File: config.mk
export PLATFORM = asap7
export DESIGN_NAME = uart_tx_scheduler
export DESIGN_NICKNAME = d
export VERILOG_FILES = /design/src/rtl/uart_tx_scheduler.sv
export SDC_FILE = /design/constraint.sdc
export NUM_CORES = 1
export LEC_CHECK = 0
export ABC_CLOCK_PERIOD_IN_PS = 285
export BUFFER_PORTS_ARGS = -buffer_cell BUFx2_ASAP7_75t_R
export CORE_UTILIZATION = 54
export CORNER = TC
export CTS_BUF_LIST = BUFx8_ASAP7_75t_R
export CTS_CLUSTER_SIZE = 12
export DETAILED_ROUTE_END_ITERATION = 6
export HOLD_SLACK_MARGIN = 2.0
export MAX_ROUTING_LAYER = M5
export PLACE_DENSITY_LB_ADDON = 0.25
export SLEW_MARGIN = 10
export SYNTH_ARGS = -nofsm -noshare
export SYNTH_HDL_FRONTEND = slang
export SYNTH_SLANG_ARGS = --single-unit
File: constraint.sdc
# times in ps, capacitances in fF
create_clock -name i_clk -period 285 [get_ports i_clk]
set_input_delay 57 -clock i_clk [delete_from_list [all_inputs] [get_ports i_clk]]
set_output_delay 57 -clock i_clk [all_outputs]
set_load 10 [all_outputs]
File: src/rtl/uart_tx_scheduler.sv
`timescale 1ns/1ps
// uart_tx_scheduler: round-robin sharing of one UART TX and its baud generator among N_REQ byte producers
module uart_tx_scheduler #(
   parameter int N_REQ         = 3,
   parameter int DATA_W        = 8,
   parameter int GAP_TICKS     = 2,
   parameter int TIMEOUT_TICKS = 24
) (
   input  logic                     i_clk,
   input  logic                     i_rst_n,
   input  logic [N_REQ-1:0]         i_req,
   input  logic [N_REQ*DATA_W-1:0]  i_data,
   output logic [N_REQ-1:0]         o_ack,
   output logic                     o_baud_en,
   input  logic                     i_baud_tick,
   output logic                     o_tx_start,
   output logic [DATA_W-1:0]        o_tx_data,
   input  logic                     i_tx_done,
   output logic                     o_busy,
   output logic [$clog2(N_REQ)-1:0] o_grant_id,
   output logic                     o_timeout
);
   localparam int IW = $clog2(N_REQ);
   localparam int CMAX = GAP_TICKS > TIMEOUT_TICKS ? GAP_TICKS : TIMEOUT_TICKS;
   localparam int CW = $clog2(CMAX + 1);
   localparam logic [CW-1:0] GAP_LAST = CW'(GAP_TICKS == 0 ? 0 : GAP_TICKS - 1);
   localparam logic [CW-1:0] TO_LAST = CW'(TIMEOUT_TICKS - 1);
   typedef enum logic [2:0] {IDLE, GRANT, START, BUSY, GAP} state_t;
   state_t state;
   logic [IW-1:0] ptr, win, idx;
   logic [CW-1:0] cnt;
   logic tick_d, tick_ev;
   assign tick_ev = i_baud_tick & ~tick_d;
   assign o_baud_en = o_busy;
   // scan from farthest to nearest so the requester just after ptr wins
   always_comb begin
      win = ptr;
      idx = ptr;
      for (int i = N_REQ; i >= 1; i--) begin
         idx = IW'((int'(ptr) + i) % N_REQ);
         if (i_req[idx]) win = idx;
      end
   end
   always_ff @(posedge i_clk or negedge i_rst_n) begin
      if (!i_rst_n) begin
         state <= IDLE;
         ptr <= IW'(N_REQ - 1);
         cnt <= '0;
         tick_d <= 1'b0;
         o_ack <= '0;
         o_busy <= 1'b0;
         o_tx_start <= 1'b0;
         o_tx_data <= '0;
         o_grant_id <= '0;
         o_timeout <= 1'b0;
      end else begin
         tick_d <= i_baud_tick;
         o_ack <= '0;
         o_tx_start <= 1'b0;
         o_timeout <= 1'b0;
         case (state)
            IDLE: if (|i_req) begin
               state <= GRANT;
               o_ack[win] <= 1'b1;
               o_tx_data <= i_data[win*DATA_W +: DATA_W];
               o_grant_id <= win;
               ptr <= win;
               o_busy <= 1'b1;
            end
            GRANT: begin
               state <= START;
               o_tx_start <= 1'b1;
            end
            START: begin
               state <= BUSY;
               cnt <= '0;
            end
            BUSY: if (i_tx_done) begin
               state <= GAP;
               cnt <= '0;
            end else if (tick_ev) begin
               if (cnt == TO_LAST) begin
                  state <= GAP;
                  cnt <= '0;
                  o_timeout <= 1'b1;
               end else cnt <= cnt + 1'b1;
            end
            GAP: if (GAP_TICKS == 0 || (tick_ev && cnt == GAP_LAST)) begin
               state <= IDLE;
               cnt <= '0;
               o_busy <= 1'b0;
            end else if (tick_ev) cnt <= cnt + 1'b1;
            default: state <= IDLE;
         endcase
      end
   end
endmodule

File: asap7_excerpts/config.mk
# Some lines of asap7/config.mk
# A value set with ?= is a default, which the design's own settings replace.
export DONT_USE_CELLS          = *x1p*_ASAP7* *xp*_ASAP7*
export DONT_USE_CELLS          += SDF* ICG*
export MIN_ROUTING_LAYER       ?= M2
export MIN_CLK_ROUTING_LAYER   ?= M4
export MAX_ROUTING_LAYER       ?= M7
File: asap7_excerpts/tech.lef
# Some lines of asap7/lef/asap7_tech_1x_201209.lef
LAYER M1
  TYPE ROUTING ;
  DIRECTION VERTICAL ;
  PITCH 0.036 ;
  WIDTH 0.018 ;
END M1
LAYER M2
  TYPE ROUTING ;
  DIRECTION HORIZONTAL ;
  WIDTH 0.018 ;
  PITCH 0.045 0.036 ;
END M2
LAYER M3
  TYPE ROUTING ;
  DIRECTION VERTICAL ;
  PITCH 0.036 ;
  WIDTH 0.018 ;
END M3
LAYER M4
  TYPE ROUTING ;
  DIRECTION HORIZONTAL ;
  PITCH 0.048 ;
  WIDTH 0.024 ;
END M4
LAYER M5
  TYPE ROUTING ;
  DIRECTION VERTICAL ;
  PITCH 0.048 ;
  WIDTH 0.024 ;
END M5
LAYER M6
  TYPE ROUTING ;
  DIRECTION HORIZONTAL ;
  PITCH 0.064 ;
  WIDTH 0.032 ;
END M6
LAYER M7
  TYPE ROUTING ;
  DIRECTION VERTICAL ;
  PITCH 0.064 ;
  WIDTH 0.032 ;
  TYPE ROUTING ;
  DIRECTION VERTICAL ;
END M7
# Some lines of asap7/lef/asap7sc7p5t_28_R_1x_220121a.lef
SITE asap7sc7p5t
  CLASS CORE ;
  SIZE 0.054 BY 0.270 ;
END asap7sc7p5t
File: asap7_excerpts/setRC.tcl
# Some lines of asap7/setRC.tcl
# Resistance in kohm and capacitance in fF, per um of wire. Final timing uses extracted values instead.
set_layer_rc -layer M2 -resistance 4.62311E-02 -capacitance 1.84542E-01
set_layer_rc -layer M3 -resistance 3.63251E-02 -capacitance 1.53955E-01
set_layer_rc -layer M4 -resistance 2.03083E-02 -capacitance 1.89434E-01
set_layer_rc -layer M5 -resistance 1.93005E-02 -capacitance 1.71593E-01
set_layer_rc -layer M6 -resistance 1.18619E-02 -capacitance 1.76146E-01
set_layer_rc -layer M7 -resistance 1.25311E-02 -capacitance 1.47030E-01
set_wire_rc -signal -resistance 3.23151E-02 -capacitance 1.73323E-01
set_wire_rc -clock -resistance 5.13971E-02 -capacitance 1.44549E-01
File: asap7_excerpts/cells.lib
/* Excerpt of the cell library that the flow read, with its values unchanged. It holds, for a
   selection of cell families, the type with the most instances after synthesis of run 1. Some cells
   of the worst setup path after synthesis of run 1 are included. Some of that path's arcs have
   their delay table, in full. Of an arc's conditions, only those that set its delay on the path are
   kept. Units and nominal conditions, the same in each file, are given once. Everything else is
   left out. */
/* asap7/lib/NLDM/asap7sc7p5t_AO_RVT_TT_nldm_211120.lib.gz */
library (asap7sc7p5t_AO_RVT_TT_nldm_211120) {
  delay_model : table_lookup;
  capacitive_load_unit (1,ff);
  leakage_power_unit : "1pW";
  time_unit : "1ps";
  voltage_unit : "1V";
  nom_temperature : 25;
  nom_voltage : 0.7;
  operating_conditions (PVT_0P7V_25C) {
    process : 1;
    temperature : 25;
    voltage : 0.7;
  }
  lu_table_template (delay_template_7x7_x1) {
    variable_1 : input_net_transition;
    variable_2 : total_output_net_capacitance;
  }
  cell (AO21x1_ASAP7_75t_R) {
    area : 0.08748;
    leakage_power () {
      value : 121.333;
    }
    pin (Y) {
      direction : output;
      function : "(A1 * A2) + (B)";
    }
    pin (A1) {
      direction : input;
      capacitance : 0.556025;
    }
    pin (A2) {
      direction : input;
      capacitance : 0.57002;
    }
    pin (B) {
      direction : input;
      capacitance : 0.570737;
    }
  }
  cell (AO22x2_ASAP7_75t_R) {
    area : 0.1458;
    pin (Y) {
      direction : output;
      function : "(A1 * A2) + (B1 * B2)";
      timing () {
        related_pin : "A1";
        timing_sense : positive_unate;
        timing_type : combinational;
        when : "(A2 * !B1 * B2)";
        cell_fall (delay_template_7x7_x1) {
          index_1 ("5, 10, 20, 40, 80, 160, 320");
          index_2 ("1.44, 2.88, 5.76, 11.52, 23.04, 46.08, 92.16");
          values ( \
            "26.5703, 30.0881, 35.8834, 46.0409, 65.1387, 102.728, 177.648", \
            "27.9853, 31.5082, 37.3112, 47.4634, 66.5698, 104.153, 179.072", \
            "30.6769, 34.2054, 40.0066, 50.1638, 69.2614, 106.858, 181.779", \
            "35.7302, 39.2431, 45.1521, 55.2288, 74.3317, 111.921, 186.846", \
            "43.5809, 47.2932, 53.2877, 63.6268, 82.797, 120.409, 195.311", \
            "54.7479, 58.7668, 65.0706, 75.6488, 94.9708, 132.743, 207.559", \
            "70.9055, 75.3781, 82.1717, 93.1666, 112.633, 150.372, 225.358" \
          );
        }
      }
    }
    pin (A1) {
      direction : input;
      capacitance : 0.510194;
    }
    pin (A2) {
      direction : input;
      capacitance : 0.558678;
    }
    pin (B1) {
      direction : input;
      capacitance : 0.546109;
    }
    pin (B2) {
      direction : input;
      capacitance : 0.584891;
    }
  }
}
/* asap7/lib/NLDM/asap7sc7p5t_INVBUF_RVT_TT_nldm_220122.lib.gz */
library (asap7sc7p5t_INVBUF_RVT_TT_nldm_211120) {
  cell (INVx1_ASAP7_75t_R) {
    area : 0.04374;
    leakage_power () {
      value : 51.1588;
    }
    pin (Y) {
      direction : output;
      function : "!A";
    }
    pin (A) {
      direction : input;
      capacitance : 0.619928;
    }
  }
}
/* asap7/lib/NLDM/asap7sc7p5t_SEQ_RVT_TT_nldm_220123.lib */
library (asap7sc7p5t_SEQ_RVT_TT_nldm_220123) {
  cell (DFFASRHQNx1_ASAP7_75t_R) {
    area : 0.37908;
    leakage_power () {
      value : 288.555;
    }
    pin (QN) {
      direction : output;
      function : "IQN";
    }
    pin (CLK) {
      direction : input;
      capacitance : 0.462899;
    }
    pin (D) {
      direction : input;
      capacitance : 0.561679;
    }
    pin (RESETN) {
      direction : input;
      capacitance : 0.73979;
    }
    pin (SETN) {
      direction : input;
      capacitance : 1.07945;
    }
    ff (IQN,IQNN) {
      clear : "!SETN";
      clocked_on : "CLK";
      next_state : "!D";
      preset : "!RESETN";
    }
  }
}
/* asap7/lib/NLDM/asap7sc7p5t_SIMPLE_RVT_TT_nldm_211120.lib.gz */
library (asap7sc7p5t_SIMPLE_RVT_TT_nldm_211120) {
  lu_table_template (delay_template_7x7_x1) {
    variable_1 : input_net_transition;
    variable_2 : total_output_net_capacitance;
  }
  cell (NAND2x1_ASAP7_75t_R) {
    area : 0.08748;
    leakage_power () {
      value : 91.2355;
    }
    pin (Y) {
      direction : output;
      function : "(!A) + (!B)";
    }
    pin (A) {
      direction : input;
      capacitance : 0.990183;
    }
    pin (B) {
      direction : input;
      capacitance : 0.990331;
    }
  }
  cell (OR5x1_ASAP7_75t_R) {
    area : 0.11664;
    pin (Y) {
      direction : output;
      function : "(A) + (B) + (C) + (D) + (E)";
      timing () {
        related_pin : "D";
        timing_sense : positive_unate;
        timing_type : combinational;
        cell_fall (delay_template_7x7_x1) {
          index_1 ("5, 10, 20, 40, 80, 160, 320");
          index_2 ("0.72, 1.44, 2.88, 5.76, 11.52, 23.04, 46.08");
          values ( \
            "44.6908, 49.2115, 56.4954, 68.3549, 88.8618, 127.063, 201.907", \
            "45.8259, 50.3696, 57.6235, 69.4994, 90.048, 128.197, 203.048", \
            "47.8468, 52.3726, 59.6515, 71.5095, 92.0576, 130.219, 205.047", \
            "51.3961, 55.9351, 63.1926, 75.0521, 95.6129, 133.757, 208.621", \
            "56.8545, 61.5112, 68.937, 80.9289, 101.544, 139.736, 214.59", \
            "64.6444, 69.4907, 77.1637, 89.4684, 110.467, 149.096, 224.027", \
            "76.0607, 81.3462, 89.5397, 102.439, 123.923, 162.694, 238.036" \
          );
        }
      }
    }
    pin (A) {
      direction : input;
      capacitance : 0.516661;
    }
    pin (B) {
      direction : input;
      capacitance : 0.469667;
    }
    pin (C) {
      direction : input;
      capacitance : 0.468006;
    }
    pin (D) {
      direction : input;
      capacitance : 0.468636;
    }
    pin (E) {
      direction : input;
      capacitance : 0.505944;
    }
  }
}
== Word level (Yosys, flattened, before mapping) ==
Cells that the tools add are included.

* Register bits: 27
* Input bits: 31
* Output and inout bits: 17
* Word-level logic and storage cells: 79

* Add/subtract/negate cells: 4
* Divide/modulo/power cells: 3
* Magnitude comparators: 5
* Eq/ne operators: 11
* Shift operators: 1
* Multiplexer cells: 33
* Bitwise gates (word level): 2
* Reduce and logical (&&, ||, !) cells: 10

{| class="wikitable"
|+ Operators by type and width
! kind !! count
|-
| 32-bit by 3-bit remainder unit with 32-bit output (second input constant) || 3
|-
| 5-bit two-way mux || 5
|-
| 24-bit by 6-bit variable part select with 8-bit output || 1
|-
| 3-bit two-way mux || 7
|-
| 3-bit one-hot mux with 5 select lines || 1
|-
| 5-bit one-hot mux with 3 select lines || 1
|-
| 2-bit by 3-bit less-than comparator with 1-bit output (second input constant) || 4
|-
| 1-bit two-way mux || 11
|-
| 3-bit inequality test (second input constant) || 3
|-
| 2-bit by 2-bit adder with 3-bit output (second input constant) || 2
|-
| 1-bit binary-select mux with 2-bit select || 3
|-
| 3-bit by 2-bit equality test with 1-bit output (second input constant) || 2
|-
| 2-bit two-way mux || 3
|-
| 3-bit AND reduction || 2
|-
| 5-bit by 1-bit adder with 5-bit output (second input constant) || 1
|-
| 5-bit by 1-bit equality test with 1-bit output (second input constant) || 1
|-
| 5-bit equality test (second input constant) || 1
|-
| 2-bit inequality test (second input constant) || 2
|-
| 4-bit AND reduction || 1
|-
| 2-bit by 1-bit adder with 3-bit output (second input constant) || 1
|-
| 3-bit by 1-bit equality test with 1-bit output (second input constant) || 1
|-
| 3-bit equality test (second input constant) || 1
|-
| 3-bit zero test || 1
|-
| 3-bit nonzero test || 1
|-
| other kinds (9) || 10
|}

== Depth between registers and ports, before layout ==
Gate-level depths: netlist of run 1.

* Depth after elaboration: 13
* Mapped depth: 6
* Depth with buffers taken out: 5

== Worst setup path after synthesis of run 1 ==
No wires, ideal clock.

* Kind: register to register
* Start: reg cnt[0]
* End: reg state[2]
* Library setup time: 23.2 ps
* Data arrival time: 236.8 ps
* Data required time: 261.8 ps
* Setup slack: 25.0 ps
* Stages on the path, launching flop included: 6
* Buffers on the path: 0
* Clock period less this slack: 260.0 ps
* Cells stage by stage: DFFASRHQNx1 -> OR3x1 -> OR3x1 -> AO22x2 -> OR5x1 -> NAND2x1

* Word-level cells in the longest chain between the ends: 4
* Elaborated cells between the ends (all ways): 6
* Classes of those cells: 4 x eq/ne; 2 x reduce/logical

{| class="wikitable"
|+ RTL lines
! item !! RTL line !! source
|-
| start: declaration || 31 || <nowiki>logic [CW-1:0] cnt;</nowiki>
|-
| start signal: assignment || 86 || <nowiki>end else cnt <= cnt + 1'b1;</nowiki>
|-
| start signal: assignment || 92 || <nowiki>end else if (tick_ev) cnt <= cnt + 1'b1;</nowiki>
|-
| 5-bit by 1-bit equality test with 1-bit output || 88 || <nowiki>GAP: if (GAP_TICKS == 0 || (tick_ev && cnt == GAP_LAST)) begin</nowiki>
|-
| 1-bit logical AND || 88 ||
|-
| 2-bit inequality test (no line) || - ||
|-
| 4-bit AND reduction (no line) (*) || - ||
|-
| end signal: assignment || 83 || <nowiki>state <= GAP;</nowiki>
|-
| end signal: assignment || 89 || <nowiki>state <= IDLE;</nowiki>
|-
| end signal: assignment || 93 || <nowiki>default: state <= IDLE;</nowiki>
|-
| end: declaration || 29 || <nowiki>state_t state;</nowiki>
|}

Every way passes the cells marked *; elsewhere a longest branch is shown, timed or not.
A chain may end at the register's enable or synchronous reset.

== Final worst setup path of run 1 ==
* Start: reg cnt[1]
* End: reg state[2]

Same word-level chain as after synthesis.

== Cells and area after synthesis of run 1, for the excerpt's cell types ==
{| class="wikitable"
|+ Cells by type
! cell type !! count !! area (um^2)
|-
| INVx1 || 27 || 1.181
|-
| DFFASRHQNx1 || 26 || 9.856
|-
| AO21x1 || 12 || 1.050
|-
| NAND2x1 || 11 || 0.962
|-
| AO22x2 || 1 || 0.146
|-
| OR5x1 || 1 || 0.117
|-
| types not in the excerpt (23) || 71 || 7.829
|-
| all cells || 149 || 21.141
|}

== Worst setup path after synthesis of run 1, arc by arc ==
No wires, ideal clock.

* Kind: register to register
* Clock arrival at the launching flip-flop: 0.0 ps

{| class="wikitable"
|+ Arcs
! cell type !! timing arc !! edges !! input transition (ps) !! load capacitance (fF) !! arc delay (ps)
|-
| DFFASRHQNx1 || CLK->QN || rise->fall || 0.0 || 2.81 || 65.1
|-
| OR3x1 || A->Y || fall->fall || 37.7 || 2.64 || 43.1
|-
| OR3x1 || C->Y || fall->fall || 24.9 || 1.13 || 34.1
|-
| AO22x2 || A1->Y || fall->fall || 15.3 || 3.14 || 33.4
|-
| OR5x1 || D->Y || fall->fall || 17.4 || 0.99 || 49.0
|-
| NAND2x1 || B->Y || fall->rise || 18.3 || 0.56 || 12.0
|}

* Data arrival time: 236.7 ps
* Data required time: 261.8 ps
* Setup slack: 25.0 ps

==> impl_metrics.ini, run 1 <==
[logic_synthesis]
yosys.area.top_type = DFFASRHQNx1
ys_warn_count = 1
ys_seq_area_frac = 0.466
ys_types = 29
yosysMostFrequentCell = INVx1
syn_area_per_cell_sq_um = 0.142
synth_ff_type = DFFASRHQNx1
synthCells = 149
syn_area_sq_um = 21.1
yosysTopAreaCellShare = 0.466
synth_seq_cells = 26
synth_common_cells = INVx1, DFFASRHQNx1, AO21x1
synthArstFlopShare = 1.00
synthTopCellsByArea = DFFASRHQNx1, AO221x2, INVx1

[run_status]
status = completed

[sta]
worst_slack_ps = 13.9
fin_tns_setup_ps = 0
tightest_slew_ps = 116
setup_violations = 0
drv_slew = 0
rsz0062_at_grt = no
max_slew_margin = 0.637
hold_viol = 0
hold_slack_ps = 12.5
fmax_mhz = 3690
final.min_clock_period_ps = 271
fin_skew_ps = 2.92
finalCritPeriodShare = 0.951

[routing]
routed.top_layer = M5
initialDrtViolationCount = 46
viasPerCell = 6.13
routed_wl_um = 435
drt-pass1-iter-count = 3
drt-m2-wl_um = 145
dr_wl_m3_um = 221
wl_m4_um = 38
drcViolationCount = 0
ant_nets = 0
avgRoutedWirePerCell_um = 1.64
vias = 1624

[worst_setup_path]
crit_arrival_ps = 302
startpoint_type = register
end_kind = register
worstPathMaxFanout = 6
cp.required_ps = 316
crit_type = reg -> reg

[clock_network]
numCtsBuffers = 3
cts_tree = done
clk_latency_ps = 47
clkSinkCount = 26
cts_max_level = 1
cts_buffer_depth = 2
root_buffer = BUFx8
cts_setup_buffers = 0
clk_pin_slew_ps = 19
postCtsHoldBufs = 0
cts_resized = 0

[power_and_ir_drop]
irDropWorstVdd_mv = 5.98
cellPowerDensity_nw_per_um2 = 23100
p_leak_nw = 18.0

[die]
start_util = 0.573
rows = 22
num_io_pins = 48
fp.dieArea_sq_um = 68.2
die_w_um = 8.26
core_sq_um = 36.9
die-height_um = 8.26

[cells_and_area]
nets = 253
fin_cells = 265
n_antenna_cell = 0
syn_to_final_growth_pct = 28.8
drive_gt1_frac = 0.362
fin_util = 0.738

[hold_path]
hp-class = in -> reg

[run]
maxCapViolCount = 0

[grt]
grt-ovfl-total = 0
grt_pass1_wl_um = 723
grtUsageTotal = 0.109
grt_max_degree = 27
grt_pass1_vias = 1654

[placed_design]
dp_slack_ps = 12.0
placed_cells = 261
port_buffers = 47
place.gp.congestion = 0.559
place_hpwl_um = 351
## kinds of logic (layout without fill, tap and decap cells)
logic type	count (synthesis)	after routing	synth area share
buffers and inverters	34	81	0.0862
DFF	26	26	0.466
other	1	26	0.00207
AOI/OAI and AO/OA	42	42	0.243
adders and majority gates	1	1	0.00621
and+or+nand+nor	45	45	0.196
## sequential cells by signal (all words and copies together) (netlist names)
name,flops
o_ack,3
state,3
o_baud_en,1
ptr,1
o_tx_start,1
o_tx_data,8
o_timeout,1
tick_d,1
o_grant_id,2
cnt,5
## final timing paths
check / cells past startpoint / slack [ps] / start / end
max in group asynchronous: 1 / 206 / i_rst_n / ptr[1]
min in group asynchronous: 1 / 25 / i_rst_n / o_baud_en
worst max-delay path: 5 / 14 / cnt[1] / state[2]
worst min-delay path: 1 / 13 / i_baud_tick / tick_d
worst max register to register: 5 / 14 / cnt[1] / state[2]
worst min register to register: 1 / 58 / o_grant_id[1] / o_grant_id[1]
## placed cells by master, fill, tap and decap left out, drive strengths merged, types with 3 or more instances in the layout
cell / instances
OAI21: 3
AO221: 8
NOR2: 3
AND3: 8
OR3: 6
AO21: 12
AO22: 3
OAI22: 8
DFFASRHQN: 26
NAND2: 11
OA21: 3
BUF: 53
TIEHI: 26
AOI21: 3
OR2: 3
AND2: 7
INV: 28
## critical path, stage by stage, from the launching register on
cell	delay (ps)
DFFASRHQNx1	73
OR3x1	45
OR3x1	36
AO22x2	35
OR5x1	52
NAND2x1	14
## report_power, final
part	total (mW)	internal (mW)	switching, mW	leakage [nW]
sequential	0.184	0.149	0.0343	4.27
combinational	0.374	0.141	0.233	12.9
clock	0.0722	0.0375	0.0347	0.793
## routing by layer
| metal | global-route usage | vias to the layer above |
|---|---|---|
| M7 | - | - |
| M6 | - | 0 |
| M5 | 0.0457 | 0 |
| M4 | 0.0215 | 33 |
| M3 | 0.172 | 109 |
| M2 | 0.168 | 852 |
| M1 | - | 630 |
## per-stage QoR
stage               area [sq um]  total power [mW]
floorplan                   22.2             0.500
detailed placement          26.6             0.559
global route                27.2             0.649
finish                      27.2             0.630
CTS                         27.2             0.630
global placement            26.6             0.551
## final cells by class
cell class,count,area [sq um]
Clock buffer,3,0.525
Clock inverter,1,0.0729
Fill cell,191,9.67
Inverter,27,1.18
Multi-Input combinational cell,88,9.42
Sequential cell,26,9.86
Tap cell,44,1.28
Tie cell,26,1.14
Timing Repair Buffer,50,3.75
(Power assumes the default switching activity.)
==> run 2: changes to the inputs <==
- CELL_PAD_IN_SITES_DETAIL_PLACEMENT: unset -> 0
- CELL_PAD_IN_SITES_GLOBAL_PLACEMENT: unset -> 1
- CORE_UTILIZATION: 54 -> 42
==> run 2 against run 1 <==
  * Non-clock buffer count rose by 3
  * Die area rose by 21%
  * Maximum frequency fell by 0.21%
  * Critical path type unchanged
  * Critical endpoint is now o_tx_data[1]
  * Highest routed layer unchanged
==> impl_metrics.ini, run 2 (synthesis gave the netlist of run 1 again) <==
[run_status]
status = completed

[routing]
vias = 1636
viasPerCell = 5.97
avgRoutedWirePerCell_um = 1.55
wl_m4_um = 56
initialDrtViolationCount = 45
drt-m2-wl_um = 153
drt-pass1-iter-count = 4
ant_nets = 0
drcViolationCount = 0
routed_wl_um = 424
dr_wl_m3_um = 191

[sta]
max_slew_margin = 0.630
fin_tns_setup_ps = 0
drv_slew = 0
hold_viol = 0
worst_slack_ps = 13.4
rsz0062_at_grt = no
tightest_slew_ps = 118
fmax_mhz = 3680
finalCritPeriodShare = 0.953
final.min_clock_period_ps = 272
fin_skew_ps = 2.08
setup_violations = 0

[grt]
grt_pass1_wl_um = 705
grt_pass1_vias = 1560
grtUsageTotal = 0.0879
grt_max_degree = 27
grt-ovfl-total = 0

[worst_setup_path]
path_cells = INVx1 -> MAJx2 -> OA21x2 -> AND3x1 -> AO221x2
crit_arrival_ps = 301
reg2reg_depth = 5
r2r_end = o_tx_data[1]
cp_top_family = flip-flops
reg2reg_slack_ps = 13
cp_slowest_cell = DFFASRHQNx1
cp.required_ps = 314
crit_end = o_tx_data[1]
startpoint_type = register
end_kind = register
crit_type = reg -> reg
cp.buffers_inverters = 1
cp-startpoint = ptr[1]
cp.depth = 5
critical_path.max_stage_delay_ps = 72
rr_startpoint = ptr[1]
worstPathMaxFanout = 9

[placed_design]
place.gp.congestion = 0.573
port_buffers = 47
placed_cells = 270
place_hpwl_um = 334
placed_area_sq_um = 27.1
dp_slack_ps = 13.7

[die]
num_io_pins = 48
fp.dieArea_sq_um = 82.7
start_util = 0.446
die-height_um = 9.09
rows = 25
core_sq_um = 47.4
die_w_um = 9.09

[clock_network]
clk_latency_ps = 46
clkSinkCount = 26
clk_pin_slew_ps = 18
cts_resized = 0
cts_max_level = 1
root_buffer = BUFx8
cts_buffer_depth = 2
cts_setup_buffers = 0
numCtsBuffers = 3
postCtsHoldBufs = 0
cts_tree = done

[cells_and_area]
syn_to_final_growth_pct = 30.8
largest_reg_flops = 8
drive_gt1_frac = 0.371
largest_registers = o_tx_data x8, cnt x5
fin_cells = 274
n_antenna_cell = 0
layout_commonest_cell = BUFx2
final_cell_area_sq_um = 27.7
nets = 256
n_fill_cell = 272
layout_common_cells = BUFx2, INVx1, DFFASRHQNx1, TIEHIx1, AO21x1
top_register = o_tx_data

[power_and_ir_drop]
irDropWorstVdd_mv = 4.62
p_leak_nw = 18.4
cellPowerDensity_nw_per_um2 = 22900
p_total_uw = 635

[hold_path]
hp-class = in -> reg
min_from = i_baud_tick
min_path_cells = 1

[run]
maxCapViolCount = 0
[run 2: changes by cell type in the layout (fill, tap and decap cells not counted)]
cell   before  now
BUFx3       2    5
[run 2: worst min path at each step]
stage / to / slack, ps
after global placement: o_grant_id[1] / 58
final: tick_d / 13
after global routing: tick_d / 11
after floorplan: ptr[1] / 30
after detailed placement: o_grant_id[1] / 59
after CTS: tick_d / 12
[run 2: metrics by stage]
step | hold WS [ps] | util
6_report | 12.6 | 0.584
5_1_grt | 11.3 | 0.584
4_1_cts | 12.1 | 0.584
3_5_place_dp | 59.0 | 0.571
3_3_place_gp | 58.1 | 0.571
2_1_floorplan | 30.3 | -
[run 2: routing by layer]
| layer | vias up | global-route usage | part of all wire |
|---|---|---|---|
| M3 | 115 | 0.134 | 0.45 |
| M4 | 22 | 0.0222 | 0.13 |
| M2 | 863 | 0.148 | 0.36 |
| M5 | 0 | 0.0244 | 0.052 |
| M7 | - | - | 0 |
| M6 | 0 | - | 0 |
| M1 | 636 | - | - |
[run 2: area by class of cell]
cell class | instances | area, sq um | area share
repair buffers | 53 | 4.01 | 0.145
inverters | 27 | 1.18 | 0.0427
flip-flops and latches | 26 | 9.86 | 0.356
clock buffers | 3 | 0.525 | 0.0190
multi-input cells | 88 | 9.42 | 0.341
clock inverters | 1 | 0.0729 | 0.00264
well taps | 50 | 1.46 | 0.0527
tie cells | 26 | 1.14 | 0.0411
[run 2: power breakdown]
| part | switching, mW | internal, mW | total, mW |
|---|---|---|---|
| clock network | 0.0343 | 0.0375 | 0.0718 |
| registers | 0.0288 | 0.149 | 0.178 |
| logic | 0.236 | 0.149 | 0.385 |
| total | 0.299 | 0.336 | 0.635 |
==> run 3: changes to the inputs <==
- PLACE_DENSITY: unset -> 0.94
- PLACE_DENSITY_LB_ADDON: 0.25 -> unset
==> run 3 against run 2 <==
  * Largest power group unchanged
  * First-iteration DRC count increased by 8.9%
  * Hold slack gained 0.54 ps
  * Global-route usage decreased by 0.76 points
  * Largest cell class unchanged
==> impl_metrics.ini, run 3 (synthesis gave the netlist of run 1 again) <==
[cells_and_area]
layout_common_cells = BUFx2, INVx1, DFFASRHQNx1, TIEHIx1, AO21x1
largest_reg_flops = 8
layout_commonest_cell = BUFx2
top_register = o_tx_data
largest_registers = o_tx_data x8, cnt x5
syn_to_final_growth_pct = 30.6
fin_util = 0.583
final_cell_area_sq_um = 27.6
n_antenna_cell = 0
nets = 255
drive_gt1_frac = 0.368

[die]
fp.dieArea_sq_um = 82.7
start_util = 0.446
die-height_um = 9.09
rows = 25
core_sq_um = 47.4
die_w_um = 9.09
num_io_pins = 48

[clock_network]
root_buffer = BUFx8
cts_tree = done
cts_buffer_depth = 2
clk_latency_ps = 46
clk_pin_slew_ps = 18
numCtsBuffers = 3
postCtsHoldBufs = 0
cts_setup_buffers = 0
cts_max_level = 1
clkSinkCount = 26
cts_resized = 0

[worst_setup_path]
crit_arrival_ps = 299
reg2reg_slack_ps = 15
startpoint_type = register
rr_startpoint = cnt[1]
cp.required_ps = 314
worstPathMaxFanout = 6
crit_type = reg -> reg
reg2reg_depth = 5
r2r_end = state[2]
end_kind = register

[sta]
final.min_clock_period_ps = 270
setup_violations = 0
fin_skew_ps = 1.84
fmax_mhz = 3700
tightest_slew_ps = 113
worst_slack_ps = 14.8
max_slew_margin = 0.647
hold_viol = 0
fin_tns_setup_ps = 0
drv_slew = 0
finalCritPeriodShare = 0.948
rsz0062_at_grt = no

[routing]
ant_nets = 0
viasPerCell = 5.80
drcViolationCount = 0
wl_m4_um = 50
dr_wl_m3_um = 180
avgRoutedWirePerCell_um = 1.49
drt-pass1-iter-count = 4
drt-m2-wl_um = 162
vias = 1584
routed_wl_um = 408
initialDrtViolationCount = 49

[power_and_ir_drop]
clkPwrFrac = 0.127
switching_share = 0.465
p_switching_uw = 295
p_total_uw = 636
cellPowerDensity_nw_per_um2 = 23000
irDropWorstVdd_mv = 4.72
seq_power_share = 0.289
p_leak_nw = 18.3
comb_power_share = 0.584
p_int_uw = 340

[grt]
grt_max_degree = 27
grt_pass1_vias = 1430
grt_pass1_wl_um = 645
grt-ovfl-total = 0
grtUsageTotal = 0.0803

[placed_design]
dp_slack_ps = 13.4
place_hpwl_um = 338
placed_area_sq_um = 26.9
place.gp.congestion = 0.578
port_buffers = 47

[run_status]
status = completed

[hold_path]
min_from = i_baud_tick
worstHoldEndpoint = tick_d
hp-class = in -> reg
min_path_cells = 1

[run]
maxCapViolCount = 0
==> run 3: changes by cell type in the layout (fill, tap and decap cells not counted) <==
cell	change
BUFx8	+1
BUFx6f	-1
INVx3	-1
==> run 3: layer usage <==
layer / vias to the layer above / share of wire / GRT usage
M2: 846 / 0.40 / 0.147
M3: 84 / 0.44 / 0.116
M4: 20 / 0.12 / 0.0191
M1: 634 / - / -
M6: 0 / 0 / -
M5: 0 / 0.037 / 0.0200
M7: - / 0 / -
==> run 3: worst max-delay path: stages, from the launching register on <==
cell and delay [ps]:
DFFASRHQNx1 73, OR3x1 45, OR3x1 35, AO22x2 35, OR5x1 50, NAND2x1 13
==> run 3: power by group through the flow <==
stage                     registers [mW]  clock network [mW]  logic [mW]
after global placement             0.186                   0       0.370
after global routing               0.186              0.0848       0.385
after CTS                          0.183              0.0820       0.372
after detailed placement           0.186                   0       0.372
after floorplan                    0.182                   0       0.318
final                              0.183              0.0808       0.371
==> run 3: per-stage QoR <==
stage                     hold slack (ps)  cells
after floorplan                      30.3    174
after global placement               58.3    269
after detailed placement             59.5    269
after CTS                            13.2    273
after global routing                 12.4    273
final                                13.1    273
==> run 3: area by class of cell <==
cell class                 count  area, sq um
multi-input combinational     88         9.42
clock buffer                   4        0.700
timing repair buffer          52         3.86
fill                         259         19.8
inverter                      27         1.18
sequential                    26         9.86
tap                           50         1.46
tie                           26         1.14
==> run 3: worst max-delay path by stage <==
stage                      start  endpoint  slack (ps)  depth (start not counted)
after floorplan           cnt[0]  state[2]          25                          5
after global placement    cnt[1]  state[2]          16                          5
after detailed placement  cnt[1]  state[2]          13                          5
after CTS                 cnt[1]  state[2]          15                          5
after global routing      cnt[1]  state[2]           9                          5
final                     cnt[1]  state[2]          15                          5
